[src/rtl/bus_pkg.sv]
// Shared encodings for the bus arbiter and datapath control:
// slave response codes, sequencer states and the round-robin pick.
package bus_pkg;

    typedef enum logic [1:0] {
        OKAY  = 2'b00,
        ERROR = 2'b01,
        RETRY = 2'b10,
        SPLIT = 2'b11
    } resp_e;

    typedef enum logic [1:0] {
        IDLE = 2'b00,
        ADDR = 2'b01,
        DATA = 2'b10,
        ERR  = 2'b11
    } state_e;

    // Returns the owner index (0 = master 1, 1 = master 2) for a
    // non-empty eligibility vector; ties go to the non-last owner.
    function automatic logic rr_pick(
        input logic [1:0] elig,
        input logic       last
    );
        logic pick;
        pick = 1'b0;
        unique case (1'b1)
            (elig == 2'b01): pick = 1'b0;
            (elig == 2'b10): pick = 1'b1;
            (elig == 2'b11): pick = ~last;
            default:         pick = 1'b0;
        endcase
        return pick;
    endfunction

endpackage

[src/rtl/arb_wait_timer.sv]
// DATA-phase wait counter for the bus arbiter.
// expired flags the last tolerated not-ready cycle.
module arb_wait_timer #(
    parameter int TIMEOUT = 16
) (
    input  logic clk,
    input  logic rst,
    input  logic clr,
    input  logic en,
    output logic expired
);

    localparam int W = $clog2(TIMEOUT);

    logic [W-1:0] wait_cnt_q;

    // Count not-ready DATA cycles; cleared on each address phase.
    always_ff @(posedge clk or negedge rst) begin
        if (!rst) begin
            wait_cnt_q <= '0;
        end else if (clr) begin
            wait_cnt_q <= '0;
        end else if (en) begin
            wait_cnt_q <= wait_cnt_q + 1'b1;
        end
    end

    assign expired = (wait_cnt_q == W'(TIMEOUT - 1));

endmodule

[src/rtl/bus_arbiter_rr.sv]
// Two-master round-robin bus arbiter and transfer sequencer.
// Handles RETRY, SPLIT, ERROR and ready timeout per transfer.
module bus_arbiter_rr
    import bus_pkg::*;
#(
    parameter int TIMEOUT   = 16,
    parameter int RETRY_MAX = 4
) (
    input  logic       clk,
    input  logic       rst,
    input  logic       busreq_1,
    input  logic       busreq_2,
    input  logic       ready,
    input  logic [1:0] response,
    input  logic [1:0] split_resume,
    output logic       grant_1,
    output logic       grant_2,
    output logic       owner,
    output logic       bus_busy,
    output logic       error,
    output logic       timeout
);

    localparam int RW = $clog2(RETRY_MAX + 1);

    state_e        state_q;
    logic          last_owner_q;
    logic [1:0]    split_mask_q;
    logic [RW-1:0] retry_cnt_q;

    resp_e         resp;
    logic [1:0]    elig;
    logic          pick;
    logic          expired;
    logic          tmr_clr;
    logic          tmr_en;
    logic [1:0]    split_set;

    assign resp    = resp_e'(response);
    assign elig    = {busreq_2, busreq_1} & ~split_mask_q;
    assign pick    = rr_pick(elig, last_owner_q);
    assign tmr_clr = (state_q == ADDR);
    assign tmr_en  = (state_q == DATA) && (resp == OKAY) && !ready;

    assign split_set = ((state_q == DATA) && (resp == SPLIT))
                     ? (owner ? 2'b10 : 2'b01)
                     : 2'b00;

    arb_wait_timer #(
        .TIMEOUT(TIMEOUT)
    ) u_timer (
        .clk    (clk),
        .rst    (rst),
        .clr    (tmr_clr),
        .en     (tmr_en),
        .expired(expired)
    );

    // Park split masters; a same-cycle SPLIT beats a resume.
    always_ff @(posedge clk or negedge rst) begin
        if (!rst) begin
            split_mask_q <= 2'b00;
        end else begin
            split_mask_q <= (split_mask_q & ~split_resume) | split_set;
        end
    end

    // Transfer sequencer with registered grant/status outputs.
    always_ff @(posedge clk or negedge rst) begin
        if (!rst) begin
            state_q      <= IDLE;
            last_owner_q <= 1'b1;
            retry_cnt_q  <= '0;
            grant_1      <= 1'b0;
            grant_2      <= 1'b0;
            owner        <= 1'b0;
            bus_busy     <= 1'b0;
            error        <= 1'b0;
            timeout      <= 1'b0;
        end else begin
            error   <= 1'b0;
            timeout <= 1'b0;
            unique case (state_q)
                IDLE: begin
                    if (elig != 2'b00) begin
                        owner       <= pick;
                        grant_1     <= ~pick;
                        grant_2     <= pick;
                        bus_busy    <= 1'b1;
                        retry_cnt_q <= '0;
                        state_q     <= ADDR;
                    end
                end
                ADDR: begin
                    state_q <= DATA;
                end
                DATA: begin
                    unique case (resp)
                        OKAY: begin
                            if (ready) begin
                                last_owner_q <= owner;
                                grant_1      <= 1'b0;
                                grant_2      <= 1'b0;
                                bus_busy     <= 1'b0;
                                state_q      <= IDLE;
                            end else if (expired) begin
                                grant_1  <= 1'b0;
                                grant_2  <= 1'b0;
                                bus_busy <= 1'b0;
                                error    <= 1'b1;
                                timeout  <= 1'b1;
                                state_q  <= ERR;
                            end
                        end
                        ERROR: begin
                            grant_1  <= 1'b0;
                            grant_2  <= 1'b0;
                            bus_busy <= 1'b0;
                            error    <= 1'b1;
                            state_q  <= ERR;
                        end
                        RETRY: begin
                            if (retry_cnt_q == RW'(RETRY_MAX - 1)) begin
                                grant_1  <= 1'b0;
                                grant_2  <= 1'b0;
                                bus_busy <= 1'b0;
                                error    <= 1'b1;
                                state_q  <= ERR;
                            end else begin
                                retry_cnt_q <= retry_cnt_q + 1'b1;
                                state_q     <= ADDR;
                            end
                        end
                        SPLIT: begin
                            last_owner_q <= owner;
                            grant_1      <= 1'b0;
                            grant_2      <= 1'b0;
                            bus_busy     <= 1'b0;
                            state_q      <= IDLE;
                        end
                    endcase
                end
                ERR: begin
                    last_owner_q <= owner;
                    state_q      <= IDLE;
                end
            endcase
        end
    end

endmodule

[config.mk]
export PLATFORM = asap7
export DESIGN_NAME = bus_arbiter_rr
export DESIGN_NICKNAME = d
export VERILOG_FILES = /design/src/rtl/bus_pkg.sv /design/src/rtl/arb_wait_timer.sv /design/src/rtl/bus_arbiter_rr.sv
export SDC_FILE = /design/constraint.sdc
export NUM_CORES = 1
export LEC_CHECK = 0
export BUFFER_PORTS_ARGS = -buffer_cell BUFx2_ASAP7_75t_R
export CAP_MARGIN = 20
export CORE_MARGIN = 3
export CORE_UTILIZATION = 55
export CORNER = BC
export CTS_BUF_LIST = BUFx4_ASAP7_75t_R BUFx8_ASAP7_75t_R
export DETAILED_ROUTE_END_ITERATION = 10
export PLACE_DENSITY = 0.84
export SYNTH_ARGS = -nofsm -noshare
export SYNTH_HDL_FRONTEND = slang
export SYNTH_HIERARCHICAL = 1
export SYNTH_MINIMUM_KEEP_SIZE = 0
export SYNTH_SLANG_ARGS = --single-unit
[constraint.sdc]
# times in ps, capacitances in fF
create_clock -name clk -period 182 [get_ports clk]
set_input_delay 9.1 -clock clk [delete_from_list [all_inputs] [get_ports clk]]
set_output_delay 9.1 -clock clk [all_outputs]
set_load 1 [all_outputs]
==> Word level (Yosys, flattened, before mapping) <==
Cells that the tools add are included.
W data, S select, Z words.
{ "totals": {"reg_bits": 18, "latchBits": 0, "mem_bits_rw": 0, "rom_bits": 0, "in_bits": 9, "out_inout_bits": 6, "wordCells": 88, "mem_count": 0} }
{ "classes": {"addsub": 2, "multipliers": 0, "div_mod_pow": 0, "magnitude_cmp": 0, "eq_ne": 17, "shifts": 0, "muxes": 35, "bitwise": 7, "n_reduce_logical": 16} }
{ "ops": {"columns": ["op", "n"], "rows": [
  ["$pmux W2 S4", 2],
  ["$mux W1", 13],
  ["$eq A2 B2 Y1 const B", 6],
  ["$mux W2", 6],
  ["$pmux W1 S2", 6],
  ["$mux W3", 3],
  ["$mux W4", 2],
  ["$reduce_and A4 Y1", 2],
  ["$reduce_bool A2 Y1", 4],
  ["$ne A3 B3 Y1 const B", 2],
  ["$pmux W1 S3", 2],
  ["$pmux W3 S2", 1],
  ["$add A4 B1 Y4 const B", 1],
  ["$and A2 B2 Y2", 2],
  ["$eq A2 B1 Y1 const B", 2],
  ["$eq A4 B4 Y1 const B", 1],
  ["$logic_not A2 Y1", 2],
  ["$ne A2 B2 Y1 const B", 2],
  ["$ne A4 B4 Y1 const B", 1],
  ["$not A2 Y2", 2],
  ["$reduce_and A2 Y1", 2],
  ["$add A3 B1 Y3 const B", 1],
  ["$eq A3 B2 Y1 const B", 1],
  ["$logic_and A1 B1 Y1", 3],
  ["7 further kinds", 8]
]} }

==> Depth between registers and ports, before layout <==
Gate-level depths: netlist of the first run.
{ "depth": {"word_depth": 7, "mapped_depth": 6, "mapped_depth_nobuf": 5} }

==> Modules after synthesis <==
The synthesis of the first run kept the hierarchy.
{ "modules_own_cells": {"columns": ["mod", "instances", "cells_each", "area_each_um2", "seq_area_each_um2"], "rows": [
  ["bus_arbiter_rr", 1, 82, 11.781, 5.307],
  ["arb_wait_timer", 1, 20, 3.018, 1.516]
]} }

==> Worst setup path before layout of the first run <==
Ideal clock, no wire load.
{ "synth_path": {"path_kind": "reg2reg", "startpoint": "reg split_mask_q[0]", "endpoint": "reg retry_cnt_q[1]", "setup_time_ps": 14.8, "t_arrival_ps": 135.8, "required_ps": 167.2, "slack_ps": 31.3, "stages_incl_launch_ff": 5, "path_buffers": 0, "synth_period_minus_slack_ps": 150.7, "cell_sequence": "DFFASRHQNx1 AO22x1 NAND3x1 OA21x2 AO221x2"} }
{ "synth_between": {"elab_chain_cells": 5} }
{ "synth_rtl": {"columns": ["element", "line_no", "rtl"], "rows": [
  ["start: declaration", "bus_arbiter_rr.sv:28", "logic [1:0] split_mask_q;"],
  ["start signal: assignment", "bus_arbiter_rr.sv:64", "split_mask_q <= (split_mask_q & ~split_resume) | split_set;"],
  ["$not A2 Y2", "bus_arbiter_rr.sv:40", "assign elig = {busreq_2, busreq_1} & ~split_mask_q;"],
  ["$and A2 B2 Y2", "bus_arbiter_rr.sv:40", null],
  ["$reduce_bool A2 Y1", "bus_arbiter_rr.sv:85", "if (elig != 2'b00) begin"],
  ["$ne A2 B2 Y1 (no line)", null, null],
  ["$reduce_and A4 Y1 (no line)", null, null],
  ["end signal: assignment", "bus_arbiter_rr.sv:130", "retry_cnt_q <= retry_cnt_q + 1'b1;"],
  ["end: declaration", "bus_arbiter_rr.sv:29", "logic [RW-1:0] retry_cnt_q;"]
]} }
Every way passes these cells.
A chain may end at the register's enable or synchronous reset.

==> Worst setup path after layout of the first run <==
Same ends and word-level chain as after synthesis.

==> key figures, run 1 <==
Timing
  – Slew Limit Headroom: 0.822
  – Crit path time final: 158 ps
  – Clk_skew: 1.55 ps
  – Tcrit/Tclk final: 0.865
  – Min Hold Slack: 0.328 ps
  – Final-report max-slew violation count: 0
  – Setup-failing EPs final: 0
  – Worst slew pin tran: 57.0 ps
  – Final Hold Fails: 0
  – Setup TNS: 0 ps
  – Achievable Freq: 6.35 GHz
  – Unrepaired setup endpoints after global routing: no

Floorplan
  – Die Area: 125 um2
  – Die X: 11.2 um
  – Rows: 18
  – Die height: 11.2 um
  – Core ar.: 24.9 um2
  – Initial core utilization: 0.594
  – Top Ports: 15

Layout
  – Layout area overhead: 21.1%
  – FF+latch area: 6.82 um2
  – Fillers: 126
  – Non-filler cells in the finished layout: 174
  – Layout cell share with drive strength beyond 1: 0.406
  – Finished Cell Area: 17.9 um2
  – Antenna Cells: 0
  – Multi-input logic area: 6.69 um2
  – Nets: 149

Global routing
  – First-pass GRT wire length: 415 um
  – Grt ovf: 0
  – Largest net degree at the start of global routing: 19
  – Total GRT Usage: 0.0260
  – Vias in the first global route: 921

Clock tree
  – CTS root buf: BUFx4
  – H-tree depth: 1
  – Clock slew at reported path FFs: 14 ps
  – Clock Path Buffers: 2
  – CTS buffer count: 3
  – TritonCTS clock tree: done
  – Clock Sinks: 18
  – Post-CTS Resized: 0
  – Insertion delay to the later sink of the worst-skew pair: 38 ps

Setup path
  – Worst path cell trace: AO22x1 > NAND3x1 > OA21x2 > AO221x2
  – Arr. time, crit path: 183 ps
  – Crit path required time: 208 ps
  – Worst-path fanout max: 5
  – Setup crit end kind: flip-flop
  – Slowest-stage cell, CP: DFFASRHQNx1
  – Critical path class: flip-flop to flip-flop
  – CP startpoint kind: flip-flop
  – Critical path buffer and inverter count: 0
  – Crit path max-delay family: compound AO/OA/AOI/OAI gates
  – CP max stage delay: 49 ps

Synth
  – Yosys top cell by area: DFFASRHQNx1
  – Syn avg cell area: 0.145 um2
  – Post-synth ARST share: 1.00
  – Count leader, synth: DFFASRHQNx1
  – Top-area cell type share of the netlist area: 0.461
  – Sequential-to-total area share from yosys stat: 0.461
  – Seq cells post-synth: 18
  – Synth Instances: 102
  – Ys flop type: DFFASRHQNx1
  – Most frequent cells after synthesis: 18 x DFFASRHQNx1, 14 x INVx1, 10 x AND2x2
  – Yosys cell types: 31
  – Post-Syn Area: 14.8 um2
  – Synth area leaders: DFFASRHQNx1 46%, AND2x2 5.9%, NOR2x1 5.3%
  – Synth warnings: 33

Placement
  – Gpl congestion: 0.459
  – Post-Place Cell Area: 17.2 um2
  – Post-Place Cells: 166
  – PortBufs: 14
  – HPWL Detailed: 208 um

Detailed routing
  – DR vias: 988
  – DRC viols: 0
  – Iteration-0 DRC Markers: 24
  – Routed Antenna Nets: 0
  – DRT Wirelength: 251 um
  – Via/cell ratio: 5.68
  – Pre-antenna DRT Iters: 3
  – Routed len/inst: 1.44 um

Pwr
  – Lkg Pwr: 8.48 nW
  – Power Density: 30700 nW/um2
  – Peak VDD IR: 15.1 mV

Job
  – Max-cap viol count: 0

Hold path
  – Hold Crit Class: input port to asynchronous set/reset pin

Run status
  – Status: complete, no violations
## stage by stage
stage,setup slack [ps],util,power [mW]
floorplan,31.3,-,0.435
global placement,28.4,0.692,0.465
detailed placement,26.3,0.692,0.470
CTS,25.1,0.719,0.553
global route,21.6,0.719,0.571
finish,24.5,0.719,0.550
## report_power, final
group | internal [mW] | total, mW | switching (mW)
sequential | 0.179 | 0.218 | 0.0389
clock | 0.0397 | 0.0829 | 0.0432
combinational | 0.129 | 0.250 | 0.120
total | 0.348 | 0.550 | 0.203
## placed cells by master (no fill, tap or decap)
master	instances
AND3x1	3
AND3x2	1
OR2x2	1
OR3x1	3
XNOR2x2	1
AO221x2	3
OA211x2	3
NAND3x1	1
OR4x1	1
BUFx3	1
AND2x2	10
OR3x2	1
AND3x4	1
NOR3x1	1
BUFx4	3
NAND2x1	2
INVx2	3
NOR2x1	9
BUFx2	19
INVx1	14
DFFASRHQNx1	18
AOI211x1	1
XOR2x2	1
AO22x1	1
AO21x1	5
OA21x2	5
AND4x1	1
TIEHIx1	18
OAI21x1	3
OA22x2	1
AND5x1	1
AND2x4	2
## sequential cells by signal (all words and copies together) (netlist names)
name and flops:
u_timer/wait_cnt_q 4, retry_cnt_q 3, split_mask_q 2, state_q 2
bus_busy 1, error 1, grant_1 1, grant_2 1
last_owner_q 1, owner 1, timeout 1
## tightest hold or removal path, cell delays in order
cell	delay, ps
BUFx2	10
BUFx2	11
BUFx2	30
## final cells by class
type                       instances  share of cell area
multi-input combinational         62               0.373
sequential                        18               0.381
tie                               18              0.0439
timing repair buffer              20              0.0822
tap                               36              0.0586
clock buffer                       3              0.0171
inverter                          17              0.0439
## worst paths after layout
kind	from	cells after the start	to	slack [ps]
max in group asynchronous	rst	3	last_owner_q$_DFFE_PN1P_	154
min	rst	3	grant_2$_DFFE_PN0P_	0.3
min reg2reg	owner$_DFFE_PN0P_	1	split_mask_q[0]$_DFF_PN0_	47
max	split_mask_q[0]$_DFF_PN0_	4	retry_cnt_q[1]$_DFFE_PN0P_	24
min in group clk	response[0]	3	split_mask_q[1]$_DFF_PN0_	2
max reg2reg	split_mask_q[0]$_DFF_PN0_	4	retry_cnt_q[1]$_DFFE_PN0P_	24
## repair_timing
| item | CTS | global route |
|---|---|---|
| hold endpoints to repair | 20 | 0 |
| setup buffers | 0 | 0 |
| hold buffers | 5 | 0 |
## cell families (layout without fill, tap and decap cells)
family,after synthesis,after routing,share of synthesized area
and+or+nand+nor,38,38,0.256
DFF,18,18,0.461
other,2,18,0.00591
buffers and inverters,20,40,0.0808
xor gates and xnor gates,2,2,0.0217
AOI/OAI and AO/OA,22,22,0.174
## metal layers
layer	vias up	track usage	wire (um)	share of wire
M7	-	0	0	0
M6	0	0	0	0
M5	0	0.0155	16	0.064
M4	9	0.0138	34	0.14
M3	68	0.0437	106	0.42
M2	521	0.0557	93	0.37
M1	390	-	-	-
Note: power is estimated with default switching activity, not from simulation.
==> run 2: changes to the inputs <==
clock period = 150 ps   (was 182 ps; I/O delays follow)
==> run 2 against run 1 <==
- sequential power rose by 14%
- critical path depth rose by 1
- total power rose by 36%
- core utilization rose by 4.6 points
- clock power rose by 65%
- global-route usage rose by 0.41 points
==> key figures, run 2 (synthesized netlist as in run 1, its figures left out) <==
Floorplan
  – Core ar.: 24.9 um2
  – Die height: 11.2 um
  – Top Ports: 15
  – Initial core utilization: 0.594
  – Die X: 11.2 um
  – Die Area: 125 um2
  – Rows: 18

Pwr
  – Clock power share: 0.182
  – Power Density: 39400 nW/um2
  – Comb pwr share: 0.486
  – Switching power: 273 uW
  – Peak VDD IR: 14.4 mV
  – P_int: 477 uW
  – Total Power: 750 uW
  – Lkg Pwr: 9.85 nW
  – Sw frac: 0.364
  – Flop pwr share: 0.332

Timing
  – Clk_skew: 1.81 ps
  – Slew Limit Headroom: 0.824
  – Achievable Freq: 6.85 GHz
  – Crit path time final: 146 ps
  – Tcrit/Tclk final: 0.973
  – Setup TNS: 0 ps
  – Worst slew pin tran: 56.3 ps
  – Final-report max-slew violation count: 0
  – Final Hold Fails: 0
  – Min Hold Slack: 0.891 ps
  – Setup-failing EPs final: 0
  – Unrepaired setup endpoints after global routing: no

Placement
  – HPWL Detailed: 228 um
  – Gpl congestion: 0.474
  – PortBufs: 14

Detailed routing
  – Pre-antenna DRT Iters: 2
  – Routed len/inst: 1.62 um
  – Via/cell ratio: 5.76
  – DRT Wirelength: 298 um
  – Routed Antenna Nets: 0
  – DR vias: 1059
  – DRC viols: 0
  – Iteration-0 DRC Markers: 15

Global routing
  – Vias in the first global route: 996
  – First-pass GRT wire length: 483 um
  – Total GRT Usage: 0.0301
  – Grt ovf: 0
  – Largest net degree at the start of global routing: 19

Hold path
  – Hold Crit Class: input port to flip-flop
  – Hold Path Depth: 3

Run status
  – Status: complete, no violations

Clock tree
  – TritonCTS clock tree: done
  – Insertion delay to the later sink of the worst-skew pair: 38 ps
  – H-tree depth: 1
  – CTS buffer count: 3
  – Clock Sinks: 18
  – CTS root buf: BUFx4
  – Clock Path Buffers: 2
  – Clock slew at reported path FFs: 16 ps

Layout
  – Antenna Cells: 0
  – Most frequent cells in the layout: 22 x BUFx2, 18 x DFFASRHQNx1, 18 x TIEHIx1, 14 x INVx1, 10 x AND2x2
  – Commonest non-fill, non-tap cell in the layout: BUFx2
  – Layout area overhead: 28.8%
  – Max FFs per register: 4
  – Layout cell share with drive strength beyond 1: 0.459
  – Reg with most FFs: u_timer/wait_cnt_q
  – Biggest registers after layout: u_timer/wait_cnt_q: 4 flops, retry_cnt_q: 3 flops
  – Nets: 158

Job
  – Max-cap viol count: 0

Setup path
  – Crit path required time: 177 ps
  – Critical path class: flip-flop to flip-flop
  – Setup crit end kind: flip-flop
  – R2R depth: 5
  – Arr. time, crit path: 173 ps
  – Worst-path fanout max: 5
  – CP startpoint kind: flip-flop
-- run 2: critical path, stage by stage (launching register included) --
cell         delay [ps]
DFFASRHQNx1          44
INVx1                17
AND2x2               23
AND3x1               22
AO21x1               15
BUFx2                13
-- run 2: stage by stage --
stage | worst slack (ps) | area, um2 | utilization | std cells
detailed placement | 4.37 | 17.7 | 0.712 | 171
finish | 4.04 | 19.1 | 0.764 | 184
CTS | 1.75 | 18.8 | 0.754 | 183
global placement | 6.79 | 17.7 | 0.712 | 171
global route | 0.650 | 19.1 | 0.764 | 184
floorplan | 0.844 | 15.5 | - | 118
-- run 2: metal layers --
| metal | wire [um] | track usage | up-vias | part of all wire |
|---|---|---|---|---|
| M7 | 0 | 0 | - | 0 |
| M6 | 0 | 0 | 0 | 0 |
| M4 | 36 | 0.0148 | 9 | 0.12 |
| M1 | - | - | 409 | - |
| M5 | 13 | 0.0123 | 0 | 0.044 |
| M2 | 107 | 0.0646 | 566 | 0.36 |
| M3 | 141 | 0.0556 | 75 | 0.47 |
-- run 2: layout make-up --
cell class | instances | area, um2
fill | 116 | 5.88
tap | 36 | 1.05
timing repair buffer | 29 | 2.27
inverter | 17 | 0.802
sequential | 18 | 6.82
tie | 18 | 0.787
multi-input combinational | 62 | 6.84
clock buffer | 4 | 0.481
-- run 2: power by group through the flow --
| stage | registers, mW | logic, mW | clock network [mW] |
|---|---|---|---|
| global placement | 0.251 | 0.340 | 0 |
| finish | 0.249 | 0.364 | 0.137 |
| floorplan | 0.252 | 0.276 | 0 |
| CTS | 0.249 | 0.352 | 0.137 |
| global route | 0.251 | 0.381 | 0.141 |
| detailed placement | 0.252 | 0.344 | 0 |
-- run 2: timing repair --
item,CTS,global route
hold buffers,8,0
endpoints found under the hold margin,20,0
resized for setup,0,3
setup buffers,0,1
setup endpoints to repair,0,1
-- run 2: final timing paths --
path / to / slack [ps] / start
hold reg to reg: split_mask_q[0]$_DFF_PN0_ / 46 / owner$_DFFE_PN0P_
min in group asynchronous: grant_2$_DFFE_PN0P_ / 8 / rst
setup / recovery: split_mask_q[1]$_DFF_PN0_ / 4 / state_q[1]$_DFFE_PN0P_
max in group asynchronous: last_owner_q$_DFFE_PN1P_ / 113 / rst
hold / removal: split_mask_q[0]$_DFF_PN0_ / 0.9 / response[0]
setup reg to reg: split_mask_q[1]$_DFF_PN0_ / 4 / state_q[1]$_DFFE_PN0P_
==> run 3: changes to the inputs <==
clock period = 175 ps   (was 150 ps; I/O delays follow)
==> run 3 against run 2 <==
- clock skew fell by 0.23 ps
- total power fell by 23%
- clock power fell by 37%
- fmax fell by 8.0%
- register-to-register slack improved by 12 ps
- highest routed layer unchanged
- critical path type unchanged
- cell area fell by 5.6%
==> key figures, run 3 (synthesized netlist as in run 1, its figures left out) <==
Layout
  – Antenna Cells: 0
  – FF+latch area: 6.82 um2
  – Nets: 150
  – Max FFs per register: 4
  – Fillers: 130
  – Most frequent cells in the layout: 20 x BUFx2, 18 x DFFASRHQNx1, 18 x TIEHIx1, 14 x INVx1, 10 x AND2x2
  – Layout area overhead: 21.6%
  – Layout cell share with drive strength beyond 1: 0.410
  – Multi-input logic area: 6.69 um2
  – Biggest registers after layout: u_timer/wait_cnt_q: 4 flops, retry_cnt_q: 3 flops
  – Commonest non-fill, non-tap cell in the layout: BUFx2
  – Finished Cell Area: 18.0 um2
  – Reg with most FFs: u_timer/wait_cnt_q

Clock tree
  – H-tree depth: 1
  – Clock Sinks: 18
  – Insertion delay to the later sink of the worst-skew pair: 38 ps
  – TritonCTS clock tree: done
  – CTS buffer count: 3
  – CTS root buf: BUFx4
  – Clock Path Buffers: 2
  – Clock slew at reported path FFs: 14 ps

Placement
  – PortBufs: 14
  – Post-Place Cell Area: 17.2 um2
  – Dpl ws: 18.9 ps
  – HPWL Detailed: 209 um
  – Gpl congestion: 0.459

Setup path
  – Worst-path fanout max: 5
  – Crit path max-delay family: compound AO/OA/AOI/OAI gates
  – Worst path cell trace: AO22x1 > NAND3x1 > OA21x2 > AO221x2
  – CP startpoint kind: flip-flop
  – Critical path class: flip-flop to flip-flop
  – Reg2Reg Setup Slack: 16 ps
  – Slowest-stage cell, CP: DFFASRHQNx1
  – Setup crit end kind: flip-flop
  – Critical Path Start: split_mask_q[0]$_DFF_PN0_
  – Crit path required time: 201 ps
  – Worst flop-to-flop path startpoint: split_mask_q[0]$_DFF_PN0_
  – CP max stage delay: 49 ps
  – Critical path buffer and inverter count: 0
  – Arr. time, crit path: 184 ps

Detailed routing
  – Pre-antenna DRT Iters: 3
  – Iteration-0 DRC Markers: 15
  – Via/cell ratio: 5.61
  – DRC viols: 0
  – DR vias: 981
  – Routed Antenna Nets: 0
  – Routed len/inst: 1.50 um
  – DRT Wirelength: 262 um

Global routing
  – First-pass GRT wire length: 416 um
  – Total GRT Usage: 0.0262
  – Vias in the first global route: 925
  – Largest net degree at the start of global routing: 19
  – Grt ovf: 0

Floorplan
  – Die Area: 125 um2
  – Die X: 11.2 um
  – Die height: 11.2 um
  – Initial core utilization: 0.594
  – Rows: 18
  – Core ar.: 24.9 um2
  – Top Ports: 15

Timing
  – Crit path time final: 159 ps
  – Slew Limit Headroom: 0.823
  – Final Hold Fails: 0
  – Minimum setup slack in the final design: 16.3 ps
  – Min Hold Slack: 1.94 ps
  – Unrepaired setup endpoints after global routing: no
  – Setup-failing EPs final: 0
  – Clk_skew: 1.57 ps
  – Final-report max-slew violation count: 0
  – Worst slew pin tran: 56.6 ps
  – Achievable Freq: 6.30 GHz
  – Tcrit/Tclk final: 0.907
  – Setup TNS: 0 ps

Job
  – Max-cap viol count: 0

Pwr
  – Power Density: 32000 nW/um2
  – Flop pwr share: 0.394
  – Sw frac: 0.371
  – Peak VDD IR: 15.0 mV
  – P_int: 362 uW
  – Clock power share: 0.150
  – Switching power: 213 uW
  – Comb pwr share: 0.456
  – Total Power: 575 uW
  – Lkg Pwr: 8.53 nW

Hold path
  – HP Start: response[0]
  – Hold Crit Class: input port to flip-flop

Run status
  – Status: complete, no violations
-- run 3: cell count changes in the layout (fill, tap and decap cells not counted), sizes merged --
cell / previous run / this run
BUF: 33 / 24
-- run 3: worst min-delay path, stage by stage --
cell    delay, ps
BUFx2          15
AND3x1         14
AO21x1         15
-- run 3: power by group through the flow --
stage / Sequential (mW) / Clock [mW] / Combinational [mW]
2_1_floorplan: 0.216 / 0 / 0.236
3_3_place_gp: 0.228 / 0 / 0.256
3_5_place_dp: 0.229 / 0 / 0.259
4_1_cts: 0.226 / 0.0874 / 0.264
5_1_grt: 0.229 / 0.0913 / 0.275
6_report: 0.226 / 0.0864 / 0.262
-- run 3: repair_timing --
action	in CTS	in global routing
hold endpoints to repair	20	1
hold buffers	5	1
resized for setup	0	0
setup buffers	0	0
-- run 3: area by class of cell --
cell class | count | area share
well taps | 36 | 0.0583
multi-input cells | 62 | 0.372
tie cells | 18 | 0.0438
flip-flops and latches | 18 | 0.379
repair buffers | 21 | 0.0859
inverters | 17 | 0.0438
clock buffers | 3 | 0.0170
-- run 3: metrics by stage --
stage | util | std cells
4_1_cts | 0.719 | 174
3_3_place_gp | 0.692 | 166
5_1_grt | 0.722 | 175
6_report | 0.722 | 175
3_5_place_dp | 0.692 | 166
2_1_floorplan | - | 118
-- run 3: path summary, 6_finish.rpt --
| kind | depth (start not counted) | to |
|---|---|---|
| max | 4 | retry_cnt_q[1]$_DFFE_PN0P_ |
| min | 3 | split_mask_q[1]$_DFF_PN0_ |
| max reg2reg | 4 | retry_cnt_q[1]$_DFFE_PN0P_ |
| min reg2reg | 1 | split_mask_q[0]$_DFF_PN0_ |
| max in group asynchronous | 4 | last_owner_q$_DFFE_PN1P_ |
| min in group asynchronous | 4 | grant_2$_DFFE_PN0P_ |
-- run 3: metal layers --
| layer | up-vias | wire length [um] | global-route usage |
|---|---|---|---|
| M1 | 392 | - | - |
| M2 | 517 | 97 | 0.0557 |
| M3 | 62 | 114 | 0.0446 |
| M4 | 10 | 33 | 0.0138 |
| M5 | 0 | 16 | 0.0155 |
| M6 | 0 | 0 | 0 |
| M7 | - | 0 | 0 |
